<file path="config.mk">
export PLATFORM = asap7
export DESIGN_NAME = traffic_phase_ctrl
export DESIGN_NICKNAME = d
export VERILOG_FILES = /design/src/rtl/traffic_pkg.sv /design/src/rtl/tick_gen.sv /design/src/rtl/traffic_phase_ctrl.sv
export SDC_FILE = /design/constraint.sdc
export NUM_CORES = 1
export LEC_CHECK = 0
export BUFFER_PORTS_ARGS = -buffer_cell BUFx2_ASAP7_75t_R
export CAP_MARGIN = 15
export CELL_PAD_IN_SITES_DETAIL_PLACEMENT = 0
export CELL_PAD_IN_SITES_GLOBAL_PLACEMENT = 1
export CORE_UTILIZATION = 40
export CORNER = WC
export CTS_CLUSTER_DIAMETER = 30
export DETAILED_ROUTE_END_ITERATION = 8
export HOLD_SLACK_MARGIN = 8.0
export PLACE_DENSITY_LB_ADDON = 0.1
export SLEW_MARGIN = 15
export SYNTH_ARGS = -nofsm -noshare
export SYNTH_HDL_FRONTEND = slang
export SYNTH_SLANG_ARGS = --single-unit
</file>
<file path="constraint.sdc">
# times in ps, capacitances in fF
create_clock -name clk -period 350 [get_ports clk]
set_clock_uncertainty 20 [all_clocks]
set_input_delay 35 -clock clk [delete_from_list [all_inputs] [get_ports clk]]
set_output_delay 35 -clock clk [all_outputs]
set_load 1 [all_outputs]
</file>
<file path="src/rtl/traffic_pkg.sv">
// rtl/traffic_pkg.sv - shared light codes and phase states for the intersection blocks
package traffic_pkg;

    // Light codes seen by the display and peak-mode logic
    localparam logic [2:0] REDL    = 3'd1;
    localparam logic [2:0] GREENL  = 3'd2;
    localparam logic [2:0] YELLOWL = 3'd3;
    localparam logic [2:0] ONLINEL = 3'd4;

    typedef enum logic [2:0] {
        MAIN_G = 3'd0,
        MAIN_Y = 3'd1,
        SUB_G  = 3'd2,
        SUB_Y  = 3'd3,
        FLASH  = 3'd4
    } phase_state_t;

endpackage

</file>
<file path="src/rtl/tick_gen.sv">
// rtl/tick_gen.sv - clk prescaler producing a one-cycle strobe every CLOCK_HZ enabled cycles
// Ports: clk, rst (async, active-high), enable (low freezes the count), tick (strobe).
module tick_gen #(
    parameter int CLOCK_HZ = 5
) (
    input  logic clk,
    input  logic rst,
    input  logic enable,
    output logic tick
);

    localparam int PW = (CLOCK_HZ > 1) ? $clog2(CLOCK_HZ) : 1;
    localparam logic [PW-1:0] LAST = PW'(CLOCK_HZ - 1);

    logic [PW-1:0] pre;

    // Strobe is decoded from the count so it lines up with the wrap cycle
    assign tick = enable && (pre == LAST);

    always_ff @(posedge clk or posedge rst) begin
        if (rst) begin
            pre <= '0;
        end else if (enable) begin
            if (pre == LAST) begin
                pre <= '0;
            end else begin
                pre <= pre + 1'b1;
            end
        end
    end

endmodule

</file>
<file path="src/rtl/traffic_phase_ctrl.sv">
// rtl/traffic_phase_ctrl.sv - main/sub road phase sequencer with demand truncation and night flash
// Ports: clk, rst (async, active-high), enable, night, car_sub, ped_req in;
//        main/sub light codes (3b), main/sub seconds remaining (5b), ped_ack, tick out.
module traffic_phase_ctrl
    import traffic_pkg::*;
#(
    parameter int CLOCK_HZ   = 5,
    parameter int GREENT     = 16,
    parameter int SUB_GREENT = 10,
    parameter int YELLOWT    = 3,
    parameter int MIN_GREENT = 5
) (
    input  logic       clk,
    input  logic       rst,
    input  logic       enable,
    input  logic       night,
    input  logic       car_sub,
    input  logic       ped_req,
    output logic [2:0] main_light_state,
    output logic [2:0] sub_light_state,
    output logic [4:0] main_rest_time,
    output logic [4:0] sub_rest_time,
    output logic       ped_ack,
    output logic       tick
);

    localparam logic [4:0] GREEN_LD  = 5'(GREENT);
    localparam logic [4:0] SUBG_LD   = 5'(SUB_GREENT);
    localparam logic [4:0] YEL_LD    = 5'(YELLOWT);
    localparam logic [4:0] MIN_LD    = 5'(MIN_GREENT);

    phase_state_t state;
    logic [4:0]   cnt;
    logic         ped_lat;
    logic         tick_i;
    logic         demand;
    logic         enter_sub;

    tick_gen #(
        .CLOCK_HZ (CLOCK_HZ)
    ) u_tick_gen (
        .clk    (clk),
        .rst    (rst),
        .enable (enable),
        .tick   (tick_i)
    );

    assign tick      = tick_i;
    assign demand    = car_sub | ped_lat;
    // Night has priority, so a night request on the last yellow second blocks SUB_G entry
    assign enter_sub = tick_i && !night && (state == MAIN_Y) && (cnt == 5'd1);

    always_ff @(posedge clk or posedge rst) begin
        if (rst) begin
            state   <= MAIN_G;
            cnt     <= GREEN_LD;
            ped_lat <= 1'b0;
            ped_ack <= 1'b0;
        end else begin
            ped_ack <= enter_sub && ped_lat;

            // Clear on SUB_G entry beats a coincident new request
            if (enter_sub) begin
                ped_lat <= 1'b0;
            end else if (ped_req && (state != SUB_G)) begin
                ped_lat <= 1'b1;
            end

            if (tick_i) begin
                if (night && (state != FLASH)) begin
                    state <= FLASH;
                    cnt   <= 5'd0;
                end else if (state == FLASH) begin
                    if (!night) begin
                        state <= MAIN_G;
                        cnt   <= GREEN_LD;
                    end
                end else if (cnt == 5'd1) begin
                    case (state)
                        MAIN_G: begin
                            if (demand) begin
                                state <= MAIN_Y;
                                cnt   <= YEL_LD;
                            end else begin
                                cnt   <= GREEN_LD;
                            end
                        end
                        MAIN_Y: begin
                            state <= SUB_G;
                            cnt   <= SUBG_LD;
                        end
                        SUB_G: begin
                            state <= SUB_Y;
                            cnt   <= YEL_LD;
                        end
                        default: begin
                            state <= MAIN_G;
                            cnt   <= GREEN_LD;
                        end
                    endcase
                end else if ((state == MAIN_G) && demand && (cnt > MIN_LD)) begin
                    cnt <= MIN_LD;
                end else begin
                    cnt <= cnt - 5'd1;
                end
            end
        end
    end

    // Red head shows time until it turns green: add the other road's yellow while it is green
    always_comb begin
        main_light_state = ONLINEL;
        sub_light_state  = ONLINEL;
        main_rest_time   = 5'd0;
        sub_rest_time    = 5'd0;
        case (state)
            MAIN_G: begin
                main_light_state = GREENL;
                sub_light_state  = REDL;
                main_rest_time   = cnt;
                sub_rest_time    = cnt + YEL_LD;
            end
            MAIN_Y: begin
                main_light_state = YELLOWL;
                sub_light_state  = REDL;
                main_rest_time   = cnt;
                sub_rest_time    = cnt;
            end
            SUB_G: begin
                main_light_state = REDL;
                sub_light_state  = GREENL;
                main_rest_time   = cnt + YEL_LD;
                sub_rest_time    = cnt;
            end
            SUB_Y: begin
                main_light_state = REDL;
                sub_light_state  = YELLOWL;
                main_rest_time   = cnt;
                sub_rest_time    = cnt;
            end
            default: begin
                main_light_state = ONLINEL;
                sub_light_state  = ONLINEL;
                main_rest_time   = 5'd0;
                sub_rest_time    = 5'd0;
            end
        endcase
    end

endmodule
</file>
==> impl_metrics.json, run 1 <==
{
  "die_h_um": 8.682,
  "arrival_ps": 383,
  "placement.cell_area_sq_um": 23.31,
  "antenna_cells": 0,
  "fin_nets": 243,
  "cp-end-kind": "output port",
  "synth_cell_types": 34,
  "setup_violations": 25,
  "die_x_um": 8.682,
  "period_share": 1.251,
  "drt_pass1_iterations": 3,
  "worst_pin_slew_ps": 101.4,
  "worstPathRequired_ps": 295,
  "portBuffers": 23,
  "cts_buffers": 3,
  "cts_tree": "done",
  "dpl.hpwl_um": 318.7,
  "path_max_fanout": 4,
  "worstPathCellList": "AO21x1 -> OR3x1 -> XNOR2x2 -> AND2x2 -> BUFx3",
  "cts_buffer_depth": 2,
  "syn_to_final_growth_pct": 50.62,
  "status": "finished with violations",
  "hold_violations": 0,
  "routedWlPerCell_um": 1.511,
  "synth_area_sq_um": 17.86,
  "synth_top_cell_area_share": 0.2759,
  "h-tree-depth": 1,
  "drc_errors": 0,
  "fin_crit_ps": 437.9,
  "cp_top_family": "flip-flops",
  "worstSetupPathType": "reg -> out",
  "synth.largest_area_cell": "DFFASRHQNx1",
  "rsz0062_at_grt": "true",
  "synthCells": 144,
  "synth.area.top_cells": "DFFASRHQNx1 (28%), AO21x1 (7.8%), AND2x2 (5.4%), INVx1 (4.7%), XNOR2x2 (4.5%)",
  "synthFlopType": "DFFASRHQNx1",
  "slowest_stage": "DFFASRHQNx1",
  "drv_slew": 0,
  "num_vias": 1628,
  "synth_seq_area_share": 0.2759,
  "drt_iter0_markers": 32,
  "hp-class": "in -> async",
  "cp_num_buf_inv": 1,
  "fin_ws_ps": -87.86,
  "p_leak_nw": 394.3,
  "grt_pass1_vias": 1524,
  "via_per_inst": 5.732,
  "worstSetupStartpointType": "flop",
  "design.die.area_sq_um": 75.38,
  "grt_max_degree": 14,
  "dp.cells": 253,
  "grt.total_usage": 0.06982,
  "slew_headroom": 0.6831,
  "drive_above_1_share": 0.6017,
  "overflow": 0,
  "ys_async_sr_fraction": 1.000,
  "cellPowerDensity_nw_per_um2": 12880,
  "violations": "negative setup slack",
  "final_cell_area_sq_um": 26.90,
  "clk_pin_slew_ps": 40,
  "place.gp.congestion": 0.4885,
  "maxCapViolations": 0,
  "max_freq_mhz": 2284,
  "final_cell_count_no_fill": 284,
  "ys_seq_elements": 13,
  "clock_sinks": 13,
  "grt_pass1_wl_um": 690,
  "pin_count": 24,
  "core_area_sq_um": 43.04,
  "p_total_w": 0.0003465,
  "num_rows": 24,
  "drt-total-wl_um": 429,
  "syn_area_per_cell_sq_um": 0.1240,
  "final_antenna_net_count": 0,
  "cpPeakStageDelay_ps": 116,
  "initial_core_util": 0.4150,
  "insertion_delay_ps": 63,
  "yosys_warnings": 1,
  "root_buffer": "BUFx2",
  "ir_drop_mv": 2.985
}
## synth_stat cells (2+ instances only)
master / n
INVx1: 19
AO21x1: 16
DFFASRHQNx1: 13
AND2x2: 11
AND3x1: 8
BUFx2: 6
OA211x2: 6
OA21x2: 6
OR3x1: 6
XNOR2x2: 5
AO32x1: 4
BUFx3: 4
NAND2x1: 4
OAI21x1: 4
BUFx4f: 3
NOR2x1: 3
OR2x2: 3
AND4x2: 2
AND5x1: 2
AO21x2: 2
AOI211x1: 2
AOI21x1: 2
BUFx6f: 2
## through the flow
stage / hold WS (ps) / utilization / setup WS [ps] / setup TNS (ps)
4_1_cts: 18.72 / 0.6165 / -86.80 / -1199
5_1_grt: 16.95 / 0.6250 / -98.87 / -1660
2_1_floorplan: 29.35 / - / -36.22 / -181.0
3_3_place_gp: 44.10 / 0.5417 / -35.92 / -388.4
6_report: 17.28 / 0.6250 / -87.86 / -1391
3_5_place_dp: 45.02 / 0.5417 / -44.37 / -472.0
## worst register-to-register path, delay by kind of cell, from the launching register on
| kind | cells | stage delay, ps |
|---|---|---|
| buffers and inverters | 4 | 117 |
| DFF | 1 | 116 |
| and+or+nand+nor | 1 | 64 |
| AOI/OAI and AO/OA | 3 | 79 |
## cells in the final DEF (no fill, tap or decap), types with 6 or more instances in the layout
| master | Yosys | routed |
|---|---|---|
| BUFx2 | 6 | 52 |
| BUFx3 | 4 | 32 |
| INVx1 | 19 | 17 |
| AO21x1 | 16 | 16 |
| DFFASRHQNx1 | 13 | 13 |
| TIEHIx1 | 1 | 13 |
| AND2x2 | 11 | 9 |
| BUFx6f | 2 | 9 |
| AND3x1 | 8 | 7 |
| OR3x1 | 6 | 6 |
| OA21x2 | 6 | 6 |
| OA211x2 | 6 | 6 |
## final timing paths
check / start / to / slack [ps] / cells past startpoint
max in group asynchronous: rst / state[2] / 190 / 5
hold reg to reg: ped_lat / ped_ack / 124 / 3
setup / recovery: cnt[0] / main_rest_time[4] / -88 / 5
min in group clk: enable / u_tick_gen.pre[0] / 24 / 4
setup reg to reg: cnt[0] / state[2] / -69 / 8
hold / removal: rst / cnt[3] / 17 / 4
## routing by layer
layer  global-route usage  up-vias  wire length [um]
M7                      0        -                 0
M6                      0        0                 0
M5                0.01075        0                11
M4                0.01945       16                29
M3                 0.1435       78               217
M2                 0.1630      880               171
M1                      -      654                 -
## state kept, by name, indices dropped and copies added, names as in the netlist
| name | flops |
|---|---|
| state | 3 |
| u_tick_gen.pre | 3 |
| cnt | 5 |
| ped_ack | 1 |
| ped_lat | 1 |
## what timing repair did
action | in CTS | in global routing
resized for setup | 50 | 8
endpoints found under the setup margin | 27 | 25
hold endpoints to repair | 9 | 0
setup buffers | 18 | 7
hold buffers | 5 | 0
pin swaps | 24 | 10
## report_power, final
part            total, W  internal, W  leakage [nW]  switching, W
Clock          0.0000208   0.00000902          3.77     0.0000118
Combinational   0.000269     0.000159           362      0.000110
Sequential     0.0000565    0.0000462          28.6     0.0000102
Total           0.000347     0.000214           394      0.000132
## cell families (layout without fill, tap and decap cells)
logic type                count (synthesis)  after routing  share of synthesized area
buffers and inverters                    36            116                     0.1518
DFF                                      13             13                     0.2759
xor gates and xnor gates                  7              7                    0.06367
other                                     1             13                   0.002449
and+or+nand+nor                          44             44                     0.2498
AOI/OAI and AO/OA                        43             43                     0.2563
## final cells by class
class,count,area [sq um]
tap,48,1.400
tie,13,0.5686
inverter,20,1.079
sequential,13,4.928
fill,253,16.14
timing repair buffer,92,8.106
clock buffer,4,0.2916
multi-input combinational,94,10.53
Power figures use the tool's default switching activity.
==> run 2, diff against run 1 <==
- CORE_ASPECT_RATIO: not set -> 0.8
==> run 2 against run 1 <==
The flow still finishes with violations (negative setup slack). Flip-flop and latch count stayed put. Final cell count rose by 0.70%. First-iteration DRC count grew 9.4%. Total power is 4.8% higher. Register-to-register slack better by 2 ps. Global-route usage increased by 0.47 points. Hold slack better by 0.094 ps. Routed wire length is 4.7% higher. Combinational power is 6% higher. Maximum frequency increased by 0.14%. Die area is 0.21% higher. Largest cell class unchanged.
==> impl_metrics.json, run 2 (synthesized netlist as in run 1, its figures left out) <==
{
  "status": "finished with violations",
  "violations": "negative setup slack",
  "die_x_um": 9.470,
  "worstPathRequired_ps": 295,
  "path_max_fanout": 4,
  "dpl_worst_slack_ps": -41.50,
  "reg.largest.list": "cnt x5, state x3, u_tick_gen.pre x3",
  "dpl.hpwl_um": 327.7,
  "endpoint": "main_rest_time[4]",
  "top_usage_layer": "M2",
  "grt_max_degree": 11,
  "grt_pass1_vias": 1532,
  "max_freq_mhz": 2287,
  "m2_usage": 0.1780,
  "final_cell_area_sq_um": 28.27,
  "hp-class": "in -> async",
  "grtUsagem3": 0.1447,
  "period_share": 1.249,
  "final_antenna_net_count": 0,
  "die_h_um": 7.976,
  "fin_nets": 251,
  "arrival_ps": 382,
  "worstRegToRegCells": 8,
  "via_per_inst": 5.923,
  "dp.cells": 247,
  "m4_usage": 0.02574,
  "cp-end-kind": "output port",
  "root_buffer": "BUFx2",
  "most-common-layout-cells": "BUFx2 (54), BUFx3 (26), BUFx6f (23), INVx1 (17), AO21x1 (15)",
  "tns_ps": -1416,
  "worst_pin_slew_ps": 93.87,
  "syn_to_final_growth_pct": 58.29,
  "place.gp.congestion": 0.5490,
  "final_cell_count_no_fill": 286,
  "layout_commonest_cell": "BUFx2",
  "placement.cell_area_sq_um": 23.09,
  "drv_slew": 0,
  "rsz0062_at_grt": "true",
  "cts_tree": "done",
  "drc_errors": 0,
  "cts_buffer_depth": 2,
  "num_rows": 21,
  "routedWlPerCell_um": 1.570,
  "largest_reg_flops": 5,
  "fin_ws_ps": -87.23,
  "drive_above_1_share": 0.6230,
  "num_vias": 1694,
  "hold_violations": 0,
  "cts_buffers": 3,
  "pin_count": 24,
  "initial_core_util": 0.4258,
  "reg2reg_from": "cnt[0]",
  "drt_iter0_markers": 35,
  "design.die.area_sq_um": 75.53,
  "grt_pass1_wl_um": 703,
  "setup_violations": 25,
  "insertion_delay_ps": 62,
  "clock_sinks": 13,
  "clk_pin_slew_ps": 37,
  "drt-total-wl_um": 449,
  "r2r_end": "state[2]",
  "antenna_cells": 0,
  "ir_drop_mv": 4.342,
  "slew_headroom": 0.7067,
  "core_area_sq_um": 41.95,
  "cellPowerDensity_nw_per_um2": 12840,
  "grt.total_usage": 0.07448,
  "portBuffers": 23,
  "overflow": 0,
  "final_core_util": 0.6740,
  "worstSetupStartpointType": "flop",
  "multiInputGateArea_sq_um": 10.77,
  "h-tree-depth": 1,
  "fin_crit_ps": 437.2,
  "fill_cells": 224,
  "r2r_setup_slack_ps": -67,
  "maxCapViolations": 0,
  "worstSetupPathType": "reg -> out",
  "p_leak_nw": 448.7,
  "cp-startpoint": "state[1]",
  "seq_area_sq_um": 4.928,
  "drt_pass1_iterations": 3,
  "regMostFlops": "cnt"
}
## run 2: cell types whose count changed in the layout (fill, tap and decap cells not counted), moves of 2 or more
cell    before  now
BUFx6f       9   23
AND2x2       9    6
BUFx3       32   26
AND2x4       2    5
BUFx2       52   54
## run 2: per-layer routing
layer  up-vias  wire length (um)
M1         671                 -
M2         909               182
M3          97               208
M4          17                46
M5           0                11
M6           0                 0
M7           -                 0
## run 2: power breakdown
part	switching (W)	internal, W	total (W)
clock network	0.0000112	0.00000901	0.0000202
registers	0.0000103	0.0000463	0.0000566
logic	0.000115	0.000171	0.000286
## run 2: metrics by stage
step / hold slack [ps] / total power, W
after floorplan: 29.35 / 0.0002385
after global routing: 19.13 / 0.0003769
after detailed placement: 43.59 / 0.0002848
final: 17.38 / 0.0003631
after CTS: 17.91 / 0.0003529
after global placement: 43.19 / 0.0002832
## run 2: final cells by class
cell class	count	share of cell area
Clock buffer	4	0.01031
Inverter	20	0.03868
Multi-Input combinational cell	94	0.3811
Sequential cell	13	0.1743
Tap cell	42	0.04332
Tie cell	13	0.02011
Timing Repair Buffer	100	0.3321
## run 2: timing repair
action                                  4_1_cts  5_1_grt
gates resized for setup                      56       17
endpoints found under the hold margin         9        0
endpoints found under the setup margin       27       25
setup buffers                                22       12
pin swaps                                    18       21
hold buffers                                  5        0
## run 2: worst min path at each step
stage               cells after the start  startpoint  slack [ps]       end
global route                            4         rst          19    cnt[1]
global placement                        2         rst          43   ped_ack
CTS                                     4         rst          18    cnt[0]
floorplan                               2       night          29  state[2]
finish                                  4         rst          17    cnt[3]
detailed placement                      2         rst          44   ped_ack
## run 2: critical path, cell delays in order, from the launching register on
cell,delay [ps]
DFFASRHQNx1,97
BUFx6f,40
INVx5,14
NAND2x2,16
OR3x1,52
XNOR2x2,43
AND2x2,29
BUFx3,26
==> run 3, diff against run 2 <==
- CORE_ASPECT_RATIO: 0.8 -> 2
- CORE_UTILIZATION: 40 -> 41
- CTS_BUF_LIST: not set -> BUFx4_ASAP7_75t_R
==> run 3 against run 2 <==
The flow still finishes with violations (negative setup slack). Global-route usage decreased by 0.53 points. Final area increased by 2.2%. Critical path depth decreased by 1. Setup slack got worse by 8.9 ps. Hold slack got worse by 6.2 ps. Register-to-register slack got worse by 22 ps. Clock power increased by 38%. Final cell count increased by 8.0%. Routed wire length decreased by 4.5%. Sequential share of layout area decreased by 0.38 points. Core utilization increased by 1.2 points. Combinational power about the same. Critical path type unchanged. Critical endpoint unchanged. Largest cell class unchanged. Highest routed layer unchanged.
==> impl_metrics.json, run 3 (synthesized netlist as in run 1, its figures left out) <==
{
  "cpPeakStageDelay_ps": 94,
  "overflow": 0,
  "worst_pin_slew_ps": 174.5,
  "ir_drop_mv": 4.366,
  "period_share": 1.275,
  "grt_pass1_vias": 1560,
  "design.die.area_sq_um": 75.56,
  "insertion_delay_ps": 70,
  "worstSetupStartpointType": "flop",
  "largest_reg_flops": 5,
  "fin_crit_ps": 446.2,
  "rsz0062_at_grt": "true",
  "die_x_um": 6.667,
  "r2r_setup_slack_ps": -89,
  "fin_nets": 248,
  "drv_slew": 0,
  "drt-total-wl_um": 429,
  "grt_pass1_wl_um": 662,
  "drive_above_1_share": 0.6307,
  "initial_core_util": 0.4239,
  "cellPowerDensity_nw_per_um2": 12650,
  "cts_tree": "done",
  "regMostFlops": "cnt",
  "final_antenna_net_count": 0,
  "h-tree-depth": 1,
  "placement.cell_area_sq_um": 23.49,
  "fin_ws_ps": -96.16,
  "status": "finished with violations",
  "via_per_inst": 5.337,
  "final_cell_count_no_fill": 309,
  "cts_buffers": 3,
  "antenna_cells": 0,
  "grtUsagem3": 0.1510,
  "clk_pin_slew_ps": 27,
  "dpl_worst_slack_ps": -33.24,
  "drt_pass1_iterations": 4,
  "root_buffer": "BUFx4",
  "reg.largest.list": "cnt x5, state x3, u_tick_gen.pre x3",
  "cp-end-kind": "output port",
  "cp_top_family": "flip-flops",
  "p_leak_nw": 442.5,
  "routedWlPerCell_um": 1.388,
  "dp.cells": 268,
  "num_vias": 1649,
  "worstRegToRegCells": 10,
  "syn_to_final_growth_pct": 61.80,
  "slowest_stage": "DFFASRHQNx1",
  "hold_violations": 0,
  "pin_count": 24,
  "slew_headroom": 0.4546,
  "maxCapViolations": 0,
  "cts_buffer_depth": 2,
  "worstSetupPathType": "reg -> out",
  "path_max_fanout": 5,
  "r2r_end": "cnt[4]",
  "worstPathRequired_ps": 295,
  "portBuffers": 23,
  "drt_iter0_markers": 23,
  "grt_max_degree": 17,
  "die_h_um": 11.33,
  "place.gp.congestion": 0.5233,
  "arrival_ps": 391,
  "setup_violations": 25,
  "most-common-layout-cells": "BUFx2 (54), BUFx6f (25), BUFx3 (18), AO21x1 (15), INVx1 (14)",
  "worstPathCellList": "BUFx6f -> AO21x2 -> OR3x1 -> XNOR2x2 -> AND2x2 -> BUFx3",
  "cp_num_buf_inv": 2,
  "core_area_sq_um": 42.14,
  "top_usage_layer": "M3",
  "drc_errors": 0,
  "m4_usage": 0.02070,
  "max_freq_mhz": 2241,
  "grt.total_usage": 0.06921,
  "m2_usage": 0.1415,
  "dpl.hpwl_um": 303.9,
  "violations": "negative setup slack",
  "clock_sinks": 13,
  "hp-class": "in -> async",
  "num_rows": 34,
  "final_cell_area_sq_um": 28.90,
  "reg2reg_from": "state[0]",
  "layout_commonest_cell": "BUFx2"
}
## run 3: changes by cell type in the layout (fill, tap and decap cells not counted), moves of 2 or more
cell / before / now
INVx2: 1 / 3
INVx1: 17 / 14
BUFx3: 26 / 18
BUFx4: 0 / 4
BUFx6f: 23 / 25
## run 3: area by class of cell
type | count | area (sq um)
fillers | 233 | 13.24
multi-input cells | 94 | 10.72
repair buffers | 97 | 9.156
flip-flops and latches | 13 | 4.928
well taps | 68 | 1.983
inverters | 20 | 1.137
tie cells | 13 | 0.5686
clock buffers | 4 | 0.4082
## run 3: repair_timing
| item | CTS | global route |
|---|---|---|
| hold buffers | 4 | 0 |
| pin swaps | 25 | 17 |
| endpoints found under the setup margin | 26 | 27 |
| gates resized for setup | 62 | 12 |
| setup buffers | 27 | 8 |
| cloned | 0 | 0 |
| endpoints found under the hold margin | 15 | 0 |
## run 3: worst min-delay path: stages
cell,delay [ps]
BUFx2,23
BUFx2,26
INVx1,69
## run 3: how the worst max path moves through the flow
| stage | startpoint | to | slack (ps) | depth (start not counted) |
|---|---|---|---|---|
| global route | cnt[0] | main_rest_time[4] | -105 | 6 |
| global placement | cnt[0] | main_rest_time[4] | -32 | 6 |
| CTS | cnt[0] | main_rest_time[4] | -96 | 6 |
| finish | cnt[0] | main_rest_time[4] | -96 | 6 |
| floorplan | cnt[0] | state[0] | -36 | 6 |
| detailed placement | cnt[0] | main_rest_time[4] | -33 | 6 |
## run 3: where the power goes
part	switching, W	internal [W]	total [W]
Sequential	0.00000862	0.0000465	0.0000552
Combinational	0.000116	0.000166	0.000283
Clock	0.0000118	0.0000160	0.0000278
Total	0.000136	0.000229	0.000365
## run 3: stage by stage
step                      TNS, ps  utilization  power (W)  hold slack [ps]
after floorplan            -181.0            -  0.0002385            29.35
after global placement     -302.3       0.5574  0.0002822            69.20
after detailed placement   -307.8       0.5574  0.0002820            68.90
after CTS                   -1340       0.6637  0.0003535            15.96
after global routing        -1613       0.6858  0.0003785            20.95
final                       -1374       0.6858  0.0003655            11.22
## run 3: per-layer routing
metal | part of all wire | wire [um] | up-vias
M1 | - | - | 665
M6 | 0 | 0 | 0
M5 | 0.028 | 12 | 0
M7 | 0 | 0 | -
M4 | 0.061 | 26 | 15
M2 | 0.36 | 155 | 905
M3 | 0.55 | 234 | 64
